--- src/rtl/if_id_pipe_ctrl_pkg.sv ---
// rtl/if_id_pipe_ctrl_pkg.sv - shared front-end types for the IF/ID flow-control stage
package if_id_pipe_ctrl_pkg;

  localparam int FE_XLEN = 32;

  typedef enum logic [1:0] {
    ST_EMPTY = 2'd0,
    ST_BUSY  = 2'd1,
    ST_FULL  = 2'd2
  } stage_state_e;

  typedef struct packed {
    logic [FE_XLEN-1:0] inst;
    logic [FE_XLEN-1:0] pc;
  } fetch_beat_t;

endpackage

--- src/rtl/if_id_pipe_ctrl_sat_counter.sv ---
// rtl/if_id_pipe_ctrl_sat_counter.sv - saturating event counter with synchronous clear
module sat_counter #(
  parameter int W = 16
) (
  input  logic         clk,
  input  logic         rstn,
  input  logic         inc,
  input  logic         clr,
  output logic [W-1:0] cnt
);

  logic [W-1:0] cnt_q;
  logic [W-1:0] cnt_d;

  // Clear wins over increment; increment stops at all-ones instead of wrapping.
  always_comb begin
    cnt_d = cnt_q;
    if (clr) begin
      cnt_d = '0;
    end else if (inc && (cnt_q != {W{1'b1}})) begin
      cnt_d = cnt_q + W'(1);
    end
  end

  // Counter register.
  always_ff @(posedge clk or negedge rstn) begin
    if (!rstn) begin
      cnt_q <= '0;
    end else begin
      cnt_q <= cnt_d;
    end
  end

  assign cnt = cnt_q;

endmodule

--- src/rtl/if_id_pipe_ctrl.sv ---
// rtl/if_id_pipe_ctrl.sv - IF-to-ID skid buffer with flush and decode-stall counter
module if_id_pipe_ctrl
  import if_id_pipe_ctrl_pkg::*;
#(
  parameter int XLEN  = FE_XLEN,
  parameter int CNT_W = 16
) (
  input  logic             clk,
  input  logic             rstn,
  input  logic             flush,
  input  logic             if_valid,
  output logic             if_ready,
  input  logic [XLEN-1:0]  if_inst,
  input  logic [XLEN-1:0]  if_pc,
  output logic             id_valid,
  input  logic             id_ready,
  output logic [XLEN-1:0]  id_inst,
  output logic [XLEN-1:0]  id_pc,
  input  logic             stat_clr,
  output logic [CNT_W-1:0] stall_cnt
);

  stage_state_e state_q, state_d;
  fetch_beat_t  main_q, main_d;
  fetch_beat_t  skid_q, skid_d;
  fetch_beat_t  beat_in;
  logic         accept;
  logic         consume;
  logic         stall_inc;

  assign beat_in = '{inst: if_inst, pc: if_pc};
  assign accept  = if_valid & if_ready;
  assign consume = id_valid & id_ready;

  // State and buffer registers.
  always_ff @(posedge clk or negedge rstn) begin
    if (!rstn) begin
      state_q <= ST_EMPTY;
      main_q  <= '0;
      skid_q  <= '0;
    end else begin
      state_q <= state_d;
      main_q  <= main_d;
      skid_q  <= skid_d;
    end
  end

  // Next state and buffer updates; flush overrides everything, including a same-cycle accept.
  always_comb begin
    state_d = state_q;
    main_d  = main_q;
    skid_d  = skid_q;
    if (flush) begin
      state_d = ST_EMPTY;
      main_d  = '0;
      skid_d  = '0;
    end else begin
      case (state_q)
        ST_EMPTY: begin
          if (accept) begin
            main_d  = beat_in;
            state_d = ST_BUSY;
          end
        end
        ST_BUSY: begin
          if (consume && accept) begin
            main_d = beat_in;
          end else if (consume) begin
            // main keeps its stale value; id_valid masks it
            state_d = ST_EMPTY;
          end else if (accept) begin
            skid_d  = beat_in;
            state_d = ST_FULL;
          end
        end
        ST_FULL: begin
          if (consume) begin
            main_d  = skid_q;
            state_d = ST_BUSY;
          end
        end
        default: begin
          state_d = ST_EMPTY;
        end
      endcase
    end
  end

  // Outputs decode from state and the main register only, so no ready/valid path crosses the stage.
  always_comb begin
    if_ready = (state_q != ST_FULL);
    id_valid = (state_q != ST_EMPTY);
    id_inst  = main_q.inst;
    id_pc    = main_q.pc;
  end

  assign stall_inc = id_valid & ~id_ready & ~flush;

  sat_counter #(
    .W(CNT_W)
  ) u_stall_cnt (
    .clk  (clk),
    .rstn (rstn),
    .inc  (stall_inc),
    .clr  (stat_clr),
    .cnt  (stall_cnt)
  );

endmodule

--- config.mk ---
export PLATFORM = ihp-sg13g2
export DESIGN_NAME = if_id_pipe_ctrl
export DESIGN_NICKNAME = d
export VERILOG_FILES = /design/src/rtl/if_id_pipe_ctrl_pkg.sv /design/src/rtl/if_id_pipe_ctrl_sat_counter.sv /design/src/rtl/if_id_pipe_ctrl.sv
export SDC_FILE = /design/constraint.sdc
export NUM_CORES = 1
export LEC_CHECK = 0
export ABC_AREA = 0
export BUFFER_PORTS_ARGS = -buffer_cell sg13g2_buf_2
export CAP_MARGIN = 15
export CELL_PAD_IN_SITES_DETAIL_PLACEMENT = 1
export CELL_PAD_IN_SITES_GLOBAL_PLACEMENT = 1
export CORE_MARGIN = 30
export CORE_UTILIZATION = 45
export DETAILED_ROUTE_END_ITERATION = 16
export GPL_TIMING_DRIVEN = 0
export PLACE_DENSITY = 0.82
export SLEW_MARGIN = 10
export SYNTH_ARGS = -nofsm -noshare
export SYNTH_HDL_FRONTEND = slang
export SYNTH_HIERARCHICAL = 1
export SYNTH_SLANG_ARGS = --single-unit
export TNS_END_PERCENT = 30
--- constraint.sdc ---
create_clock -name clk -period 1.65 [get_ports clk]
set_input_delay 0.0825 -clock clk [delete_from_list [all_inputs] [get_ports clk]]
set_output_delay 0.0825 -clock clk [all_outputs]
set_load 0.01 [all_outputs]
### Yosys cells after proc, flatten, opt, wreduce, memory -nomap -nowiden

Index checks and enable logic that the tools add are counted.
Widths: inputs -> output; s select.

* reduce and logical (&&, ||, !) cells: 11
* bitwise logic cells: 6
* add/subtract/negate cells: 1
* eq/ne operators: 11
* muxes and demuxes: 18

Operator list (count)
* $mux 64: 8
* $pmux 64 s3: 1
* $mux 16: 2
* $add 16x1->16 const B: 1
* $ne 16x16->1 const B: 1
* $mux 2: 6
* $ne 3x3->1 const B: 4
* $reduce_and 4->1: 3
* $reduce_bool 2->1: 4
* $ne 2x2->1 const B: 3
* $pmux 2 s3: 1
* $and 1x1->1: 4
* $ne 4x4->1 const B: 1
* $reduce_bool 4->1: 1
* $eq 2x1->1 const B: 1
* $eq 2x2->1 const B: 1
* $logic_and 1x1->1: 2
* $logic_not 2->1: 1
* $not 1->1: 2

* bits in registers: 146
* output and inout bits: 82

### Longest topological paths before layout

Gate-level depths: netlist of the first run.

* depth in word-level cells: 7
* mapped depth: 8

### Cells and area by module

Netlist of the first run, hierarchy kept.

Modules (own cells, without submodules)
* if_id_pipe_ctrl: cells each 578, times used 1, area an instance 10992.8 um^2, sequential area each 6368.5 um^2
* sat_counter: cells each 89, times used 1, area an instance 1466.0 um^2, sequential area each 783.8 um^2

### Least setup slack after synthesis of the first run

No wires, ideal clock.

* path kind: reg-to-reg
* start: reg state_q[0]
* end: reg u_stall_cnt.cnt_q[13] (netlist: u_stall_cnt/cnt[13])
* library setup time: 0.122 ns
* cell stages (with the launch flop): 7
* path slack: 0.318 ns
* data arrival time: 1.210 ns
* clock period less this slack: 1.332 ns
* path through: dfrbpq_1 > or2_1 > and2_1 > nand3_1 > nor4_2 > and3_1 > mux2_1

* word-level cells in the longest chain between the ends: 5

RTL lines
* start, declared: RTL line if_id_pipe_ctrl.sv:23 `stage_state_e state_q, state_d;`
* start signal, assigned: RTL line if_id_pipe_ctrl.sv:42 `state_q <= state_d;`
* $reduce_bool 2->1: RTL line if_id_pipe_ctrl.sv:92 `id_valid = (state_q != ST_EMPTY);`
* named net id_valid: RTL line if_id_pipe_ctrl.sv:15 `output logic id_valid,`
* $and 1x1->1 (2 in series): RTL line if_id_pipe_ctrl.sv:97 `assign stall_inc = id_valid & ~id_ready & ~flush;`
* named net stall_inc: RTL line if_id_pipe_ctrl.sv:29 `logic stall_inc;`
* $logic_and 1x1->1: RTL line if_id_pipe_ctrl_sat_counter.sv:20 `end else if (inc && (cnt_q != {W{1'b1}})) begin`
* $reduce_bool 2->1 (no source line)
* end signal, assigned: RTL line if_id_pipe_ctrl_sat_counter.sv:30 `cnt_q <= cnt_d;`
* end, declared: RTL line if_id_pipe_ctrl_sat_counter.sv:12 `logic [W-1:0] cnt_q;`

The timed path passes the listed nets, and every way through them passes these cells.
A chain may end at the register's enable or synchronous reset.

### Final worst setup path of the first run

* start: in flush
* end: reg u_stall_cnt.cnt_q[14] (netlist: u_stall_cnt/cnt[14])

* word-level cells in the longest chain between the ends: 4

RTL lines
* start, declared: RTL line if_id_pipe_ctrl.sv:10 `input logic flush,`
* $not 1->1: RTL line if_id_pipe_ctrl.sv:97
* $and 1x1->1: RTL line if_id_pipe_ctrl.sv:97
* named net stall_inc: RTL line if_id_pipe_ctrl.sv:29
* $logic_and 1x1->1: RTL line if_id_pipe_ctrl_sat_counter.sv:20
* $reduce_bool 2->1 (no source line)

The timed path passes the listed nets, and every way through them passes these cells.

==> impl_results.md, run 1 <==
* Hold slack at 20.3 ps
* Core box area at 27000 um2
* Pin count of the biggest net entering global routing at 17
* Status: finished with violations
* Die height at 226 um
* Post-DP HPWL at 25700 um
* WP data required at 1870 ps
* Period utilisation layout at 95.6%
* Die width at 226 um
* Number of port buffers at 150
* Mapped Cells at 667
* CTS tree: built
* Worst skew pair latency at 370 ps
* GRT Total Usage at 9.22%
* Starting Density at 46.2%
* PnR worst setup slack at 71.8 ps
* CP max FO at 6
* Main synth FF type: dfrbpq_1
* Clock Skew at 6.39 ps
* CTS Buf Count at 49
* Area Overhead vs Synth at 36.6%
* H-tree depth at 5
* Vias per cell at 6.27
* Max-fanout violation count at 1
* Count of pins over their slew limit at 0
* Post-Syn Nets at 737
* Maximum single-stage delay on the critical path at 380 ps
* Worst-path cell chain: dlygate4sd3_1, buf_2, nor2_1, and2_1, nand3_1, nor4_2, buf_2, nand3_1, a221oi_1
* Synth top cells by count: dfrbpq_1 (146), nand2_1 (132), a21oi_1 (82)
* Slowest cell on crit path: dlygate4sd3_1
* Setup violations, final at 0
* DRC violations left at 0
* Antenna cells at 0
* Final hold vios at 0
* Synth Cell Area at 12500 um2
* Worst-path clk slew at 30 ps
* Multi-input gate area at 4160 um2
* CP Buf/Inv Count at 3
* Yosys warns at 4
* CTS Buffer Depth at 3
* Unique masters post-synth at 26
* Routed via count at 6390
* VDD IR max at 10.3 mV
* Detailed Route WL at 35900 um
* Synth area leader: dfrbpq_1
* Place WS at -268 ps
* Register area at 7150 um2
* Top Ports at 152
* Share of layout cells above drive strength 1 at 23.7%
* Failing checks: max-fanout violations
* Clk sinks at 146
* Drt first pass iters at 7
* Top cells by area, synth: dfrbpq_1 (57%), mux2_1 (9.5%), nand2_1 (7.7%)
* Clock root cell: buf_8
* Power Dens Cells at 594 nW/um2
* Global-route wire length before repair at 53300 um
* Max-slew headroom at 84.9%
* Initial DRC count at 371
* Crit path DAT at 1790 ps
* Site row count at 43
* Vias in the first global route at 6758
* HP Class: input port to flop
* Family with the most delay on the worst path: simple AND/OR/NAND/NOR gates
* Filler cell count at 1663
* Synth Register Bits at 146
* Antenna violations before repair at 0
* Post-synthesis sequential area ratio at 57.4%
* Syn Area/Cell at 18.7 um2
* Routed len/inst at 35.2 um
* FMAX at 634 MHz
* Most frequent cell after synthesis: dfrbpq_1
* Max Cap Viol at 0
* Remaining antenna violation count at 0
* Synth top area share at 57.4%
* Die area at 51300 um2
* Worst-margin pin slew at 378 ps
* WS Path Type: input port to flop
* Setup crit end kind: flop
* Grt ovf at 0
* Final net count at 1077
* Leak pwr at 664 nW
* N_taps at 0
* Crit start category: input port
* Routability Congestion at 0.566
* Tmin final at 1580 ps
==> what timing repair did <==
| action | in CTS | in global routing |
|---|---|---|
| resized for setup | 3 | 1 |
| setup endpoints to repair | 40 | 27 |
| endpoints found under the hold margin | 79 | 0 |
| hold buffers | 66 | 0 |
| pin swaps | 0 | 1 |
| setup buffers | 0 | 3 |
==> where the power goes <==
| group | internal [mW] | switching, mW |
|---|---|---|
| clock network | 2.90 | 1.30 |
| logic | 0.425 | 0.391 |
| registers | 5.02 | 0.0697 |
| total | 8.34 | 1.77 |
==> logic make-up (layout without fill, tap and decap cells) <==
group,count (synthesis),after routing,synth area share (%)
AO/OA/AOI/OAI,154,154,12.2
buffers and inverters,119,471,9.20
flip-flops,146,146,57.4
multiplexers,65,65,9.47
AND/OR/NAND/NOR,183,183,11.7
==> cell usage in the layout (no fill, tap or decap), drive strengths merged <==
cell type / n
buf: 318
dfrbpq: 146
nand2: 133
inv: 87
a21oi: 82
dlygate4sd3: 66
mux2: 65
a22oi: 64
nor3: 12
nor2b: 10
nor2: 7
o21ai: 6
nand3: 5
and4: 4
or2: 3
and3: 3
nand4: 3
and2: 2
a21o: 1
nor4: 1
a221oi: 1
==> routing by layer <==
layer / vias to the layer above / routed length [um] / part of all wire, % / GRT usage [%]
Metal1: 3086 / - / - / -
Metal2: 3133 / 20000 / 56 / 24.5
Metal3: 167 / 14900 / 41 / 13.4
Metal4: 4 / 970 / 2.7 / 0.196
Metal5: - / 15 / 0.042 / 0
==> worst reg2reg max path: stages (launching register included) <==
cell	delay, ps
dfrbpq_1	200
nor2b_1	120
buf_4	120
o21ai_1	110
nand2_2	60
buf_8	80
buf_4	180
buf_16	120
buf_1	240
mux2_1	240
==> metrics by stage <==
stage | instance area, um2 | utilization (%) | cells | total power [mW] | setup TNS, ps
finish | 17000 | 63.1 | 1019 | 10.1 | 0
global route | 17000 | 63.1 | 1019 | 10.4 | -11.1
global placement | 13800 | 51.2 | 817 | 5.77 | -59820
floorplan | 12500 | - | 667 | 5.45 | 0
CTS | 17000 | 63.0 | 1016 | 10.1 | 0
detailed placement | 14300 | 53.1 | 887 | 5.83 | -9820
==> sequential cells by signal, indices dropped and copies added, names as in the netlist <==
register / count
skid_q: 64
u_stall_cnt/cnt: 16
id_pc: 32
state_q: 2
id_inst: 32
==> layout make-up <==
cell class | count | area share [%]
clock inverter | 14 | 0.448
timing repair buffer | 289 | 17.5
buffer | 46 | 4.39
inverter | 73 | 2.34
sequential | 146 | 42.0
clock buffer | 49 | 8.84
multi-input combinational | 402 | 24.5
==> path summary, 6_finish.rpt <==
kind | startpoint | endpoint | slack [ps] | cells after the start
max in group asynchronous | rstn | skid_q[6] | 790 | 5
worst max-delay path | flush | u_stall_cnt/cnt[14] | 70 | 9
min in group asynchronous | rstn | skid_q[49] | 230 | 3
worst max register to register | state_q[1] | id_pc[6] | 70 | 9
worst min register to register | u_stall_cnt/cnt[4] | u_stall_cnt/cnt[4] | 310 | 2
worst min-delay path | id_ready | state_q[1] | 20 | 3
(Power assumes the default switching activity.)
==> run 2, diff against run 1 <==
--- a/config.mk
+++ b/config.mk
@@ -8,14 +8,11 @@
 export ABC_AREA = 0
 export BUFFER_PORTS_ARGS = -buffer_cell sg13g2_buf_2
 export CAP_MARGIN = 15
-export CELL_PAD_IN_SITES_DETAIL_PLACEMENT = 1
-export CELL_PAD_IN_SITES_GLOBAL_PLACEMENT = 1
 export CORE_MARGIN = 30
-export CORE_UTILIZATION = 45
+export CORE_UTILIZATION = 54
 export DETAILED_ROUTE_END_ITERATION = 16
 export GPL_TIMING_DRIVEN = 0
-export PLACE_DENSITY = 0.82
-export SLEW_MARGIN = 10
+export PLACE_DENSITY = 0.83
 export SYNTH_ARGS = -nofsm -noshare
 export SYNTH_HDL_FRONTEND = slang
 export SYNTH_HIERARCHICAL = 1
==> run 2 against run 1 <==
  * The run still ends with max-fanout violations unresolved
  * Via count fell by 1.4%
  * Clock power barely moved
  * Worst hold slack improved by 58 ps
  * Clock skew barely moved
  * Register-to-register slack improved by 50 ps
  * Design area barely moved
  * Critical path depth fell by 1
  * Non-clock buffer count fell by 3
  * Clock-buffer cell count did not move
  * Maximum frequency rose by 1.6%
  * Sequential share of layout area barely moved
==> impl_results.md, run 2 (synthesized netlist as in run 1, its figures left out) <==
* Status: finished with violations (unchanged)
* Failing checks: max-fanout violations (unchanged)
* Clock Skew at 6.40 ps (was 6.39 ps)
* Cell Area, Placed at 14300 um2 (about the same)
* VDD IR max at 13.1 mV (was 10.3 mV)
* Crit path launch: flush (unchanged)
* Die height at 212 um (was 226 um)
* Clock root cell: buf_8 (unchanged)
* Worst-path cell chain: dlygate4sd3_1, buf_2, nor2_1, and2_1, nand3_1, nor4_2, and3_1, mux2_1 (was dlygate4sd3_1, buf_2, nor2_1, and2_1, nand3_1, nor4_2, buf_2, nand3_1, a221oi_1)
* RSZ-0062 raised after global routing: false
* CTS tree: built (unchanged)
* Final hold vios at 0 (unchanged)
* Setup TNS at 0 ps (unchanged)
* Top Ports at 152 (unchanged)
* Max Cap Viol at 0 (unchanged)
* Antenna violations before repair at 0 (unchanged)
* Count of pins over their slew limit at 0 (unchanged)
* Remaining antenna violation count at 0 (unchanged)
* CTS Buf Count at 49 (unchanged)
* Leak pwr at 537 nW (was 664 nW)
* Tmin final at 1550 ps (was 1580 ps)
* Routed via count at 6303 (was 6390)
* Slowest cell on crit path: dlygate4sd3_1 (unchanged)
* Worst-margin pin slew at 329 ps (was 378 ps)
* Share of layout cells above drive strength 1 at 23.7% (about the same)
* Dpl cells at 886 (was 887)
* Most frequent cells in the layout: buf_2 (171), dfrbpq_1 (146), nand2_1 (132) (unchanged)
* Place WS at -248 ps (was -268 ps)
* Die width at 212 um (was 226 um)
* Hold slack at 78.0 ps (was 20.3 ps)
* Final Util at 74.4% (was 63.1%)
* Vias in the first global route at 6422 (was 6758)
* Die area at 44900 um2 (was 51300 um2)
* Worst-path clk slew at 30 ps (about the same)
* WP data required at 1900 ps (was 1870 ps)
* WL Metal3 at 13400 um (was 14900 um)
* Clk sinks at 146 (unchanged)
* Detailed Route WL at 32000 um (was 35900 um)
* Routability Congestion at 0.559 (was 0.566)
* Final std cells w/o fill at 1016 (was 1019)
* Area Overhead vs Synth at 36.5% (was 36.6%)
* Initial DRC count at 431 (was 371)
* GRT Total Usage at 9.45% (was 9.22%)
* Crit path DAT at 1800 ps (was 1790 ps)
* DR top layer: Metal5 (unchanged)
* Pin count of the biggest net entering global routing at 17 (unchanged)
* Starting Density at 54.5% (was 46.2%)
* Site row count at 40 (was 43)
* FMAX at 644 MHz (was 634 MHz)
* Global-route wire length before repair at 48100 um (was 53300 um)
* Family with the most delay on the worst path: simple AND/OR/NAND/NOR gates (unchanged)
* Maximum single-stage delay on the critical path at 380 ps (about the same)
* CTS Buffer Depth at 3 (unchanged)
* Drt first pass iters at 5 (was 7)
* DRC violations left at 0 (unchanged)
* Number of port buffers at 150 (unchanged)
* Vias per cell at 6.20 (was 6.27)
* N_taps at 0 (unchanged)
* Max-fanout violation count at 1 (unchanged)
* Worst skew pair latency at 370 ps (about the same)
* PnR worst setup slack at 96.3 ps (was 71.8 ps)
* Setup violations, final at 0 (unchanged)
* Cell area after layout at 17000 um2 (about the same)
* Routed len/inst at 31.5 um (was 35.2 um)
* Routed Metal2 length at 17200 um (was 20000 um)
* Core box area at 22900 um2 (was 27000 um2)
* Reg with most FFs: skid_q (unchanged)
* Power Dens Cells at 592 nW/um2 (was 594 nW/um2)
* CP Buf/Inv Count at 2 (was 3)
* Final net count at 1074 (was 1077)
* Grt ovf at 0 (unchanged)
* Max-slew headroom at 86.9% (was 84.9%)
* Total power at 10.1 mW (about the same)
* H-tree depth at 5 (unchanged)
* Max reg flops at 64 (unchanged)
* Most common cell after layout, fill and taps aside: buf_2 (unchanged)
* Crit start category: input port (unchanged)
* WS Path Type: input port to flop (unchanged)
* HP Class: input port to flop (unchanged)
* Post-DP HPWL at 22200 um (was 25700 um)
* R2r setup slk at 120 ps (was 70 ps)
* Antenna cells at 0 (unchanged)
* R2R Path Start: state_q[1] (unchanged)
* Setup crit end kind: flop (unchanged)
* Period utilisation layout at 94.2% (was 95.6%)
* Metal4 wire len at 1440 um (was 970 um)
* Hold_sp: if_valid (was id_ready)
* CP max FO at 6 (unchanged)
==> run 2: cell types whose count changed in the layout (fill, tap and decap cells not counted), sizes merged <==
| cell | delta |
|---|---|
| dlygate4sd3 | +1 |
| buf | -4 |
==> run 2: layout make-up <==
| class | instances | area, um2 |
|---|---|---|
| Buffer | 46 | 748 |
| Multi-Input combinational cell | 402 | 4160 |
| Clock inverter | 14 | 76.2 |
| Sequential cell | 146 | 7150 |
| Fill cell | 879 | 5850 |
| Timing Repair Buffer | 286 | 2970 |
| Clock buffer | 49 | 1500 |
| Inverter | 73 | 399 |
==> run 2: path summary, 6_finish.rpt <==
check | endpoint | depth (start not counted)
worst max-delay path | u_stall_cnt/cnt[13] | 8
min in group asynchronous | skid_q[6] | 2
max in group asynchronous | id_inst[21] | 4
worst max register to register | id_inst[0] | 9
worst min-delay path | state_q[0] | 5
worst min register to register | u_stall_cnt/cnt[11] | 2
==> run 2: repair_timing <==
| action | in CTS | in global routing |
|---|---|---|
| hold endpoints to repair | 89 | 0 |
| gates resized for setup | 1 | 4 |
| hold buffers | 67 | 0 |
| setup buffers | 0 | 0 |
| setup endpoints to repair | 48 | 72 |
| pin swaps | 0 | 0 |
==> run 2: tightest hold or removal path, delay by kind of cell <==
family / cells / cell delay, ps
AND/OR/NAND/NOR: 1 / 90
AO/OA/AOI/OAI: 2 / 150
buffers and inverters: 2 / 90
==> run 2: layer usage <==
metal / GRT usage (%) / vias up
Metal1: - / 3063
Metal2: 24.7 / 2969
Metal3: 14.0 / 263
Metal4: 0.322 / 8
Metal5: 0 / -
==> run 2: power breakdown <==
group / internal, mW / switching [mW] / total (mW)
clock network: 2.90 / 1.29 / 4.19
registers: 5.02 / 0.0691 / 5.09
logic: 0.426 / 0.376 / 0.802
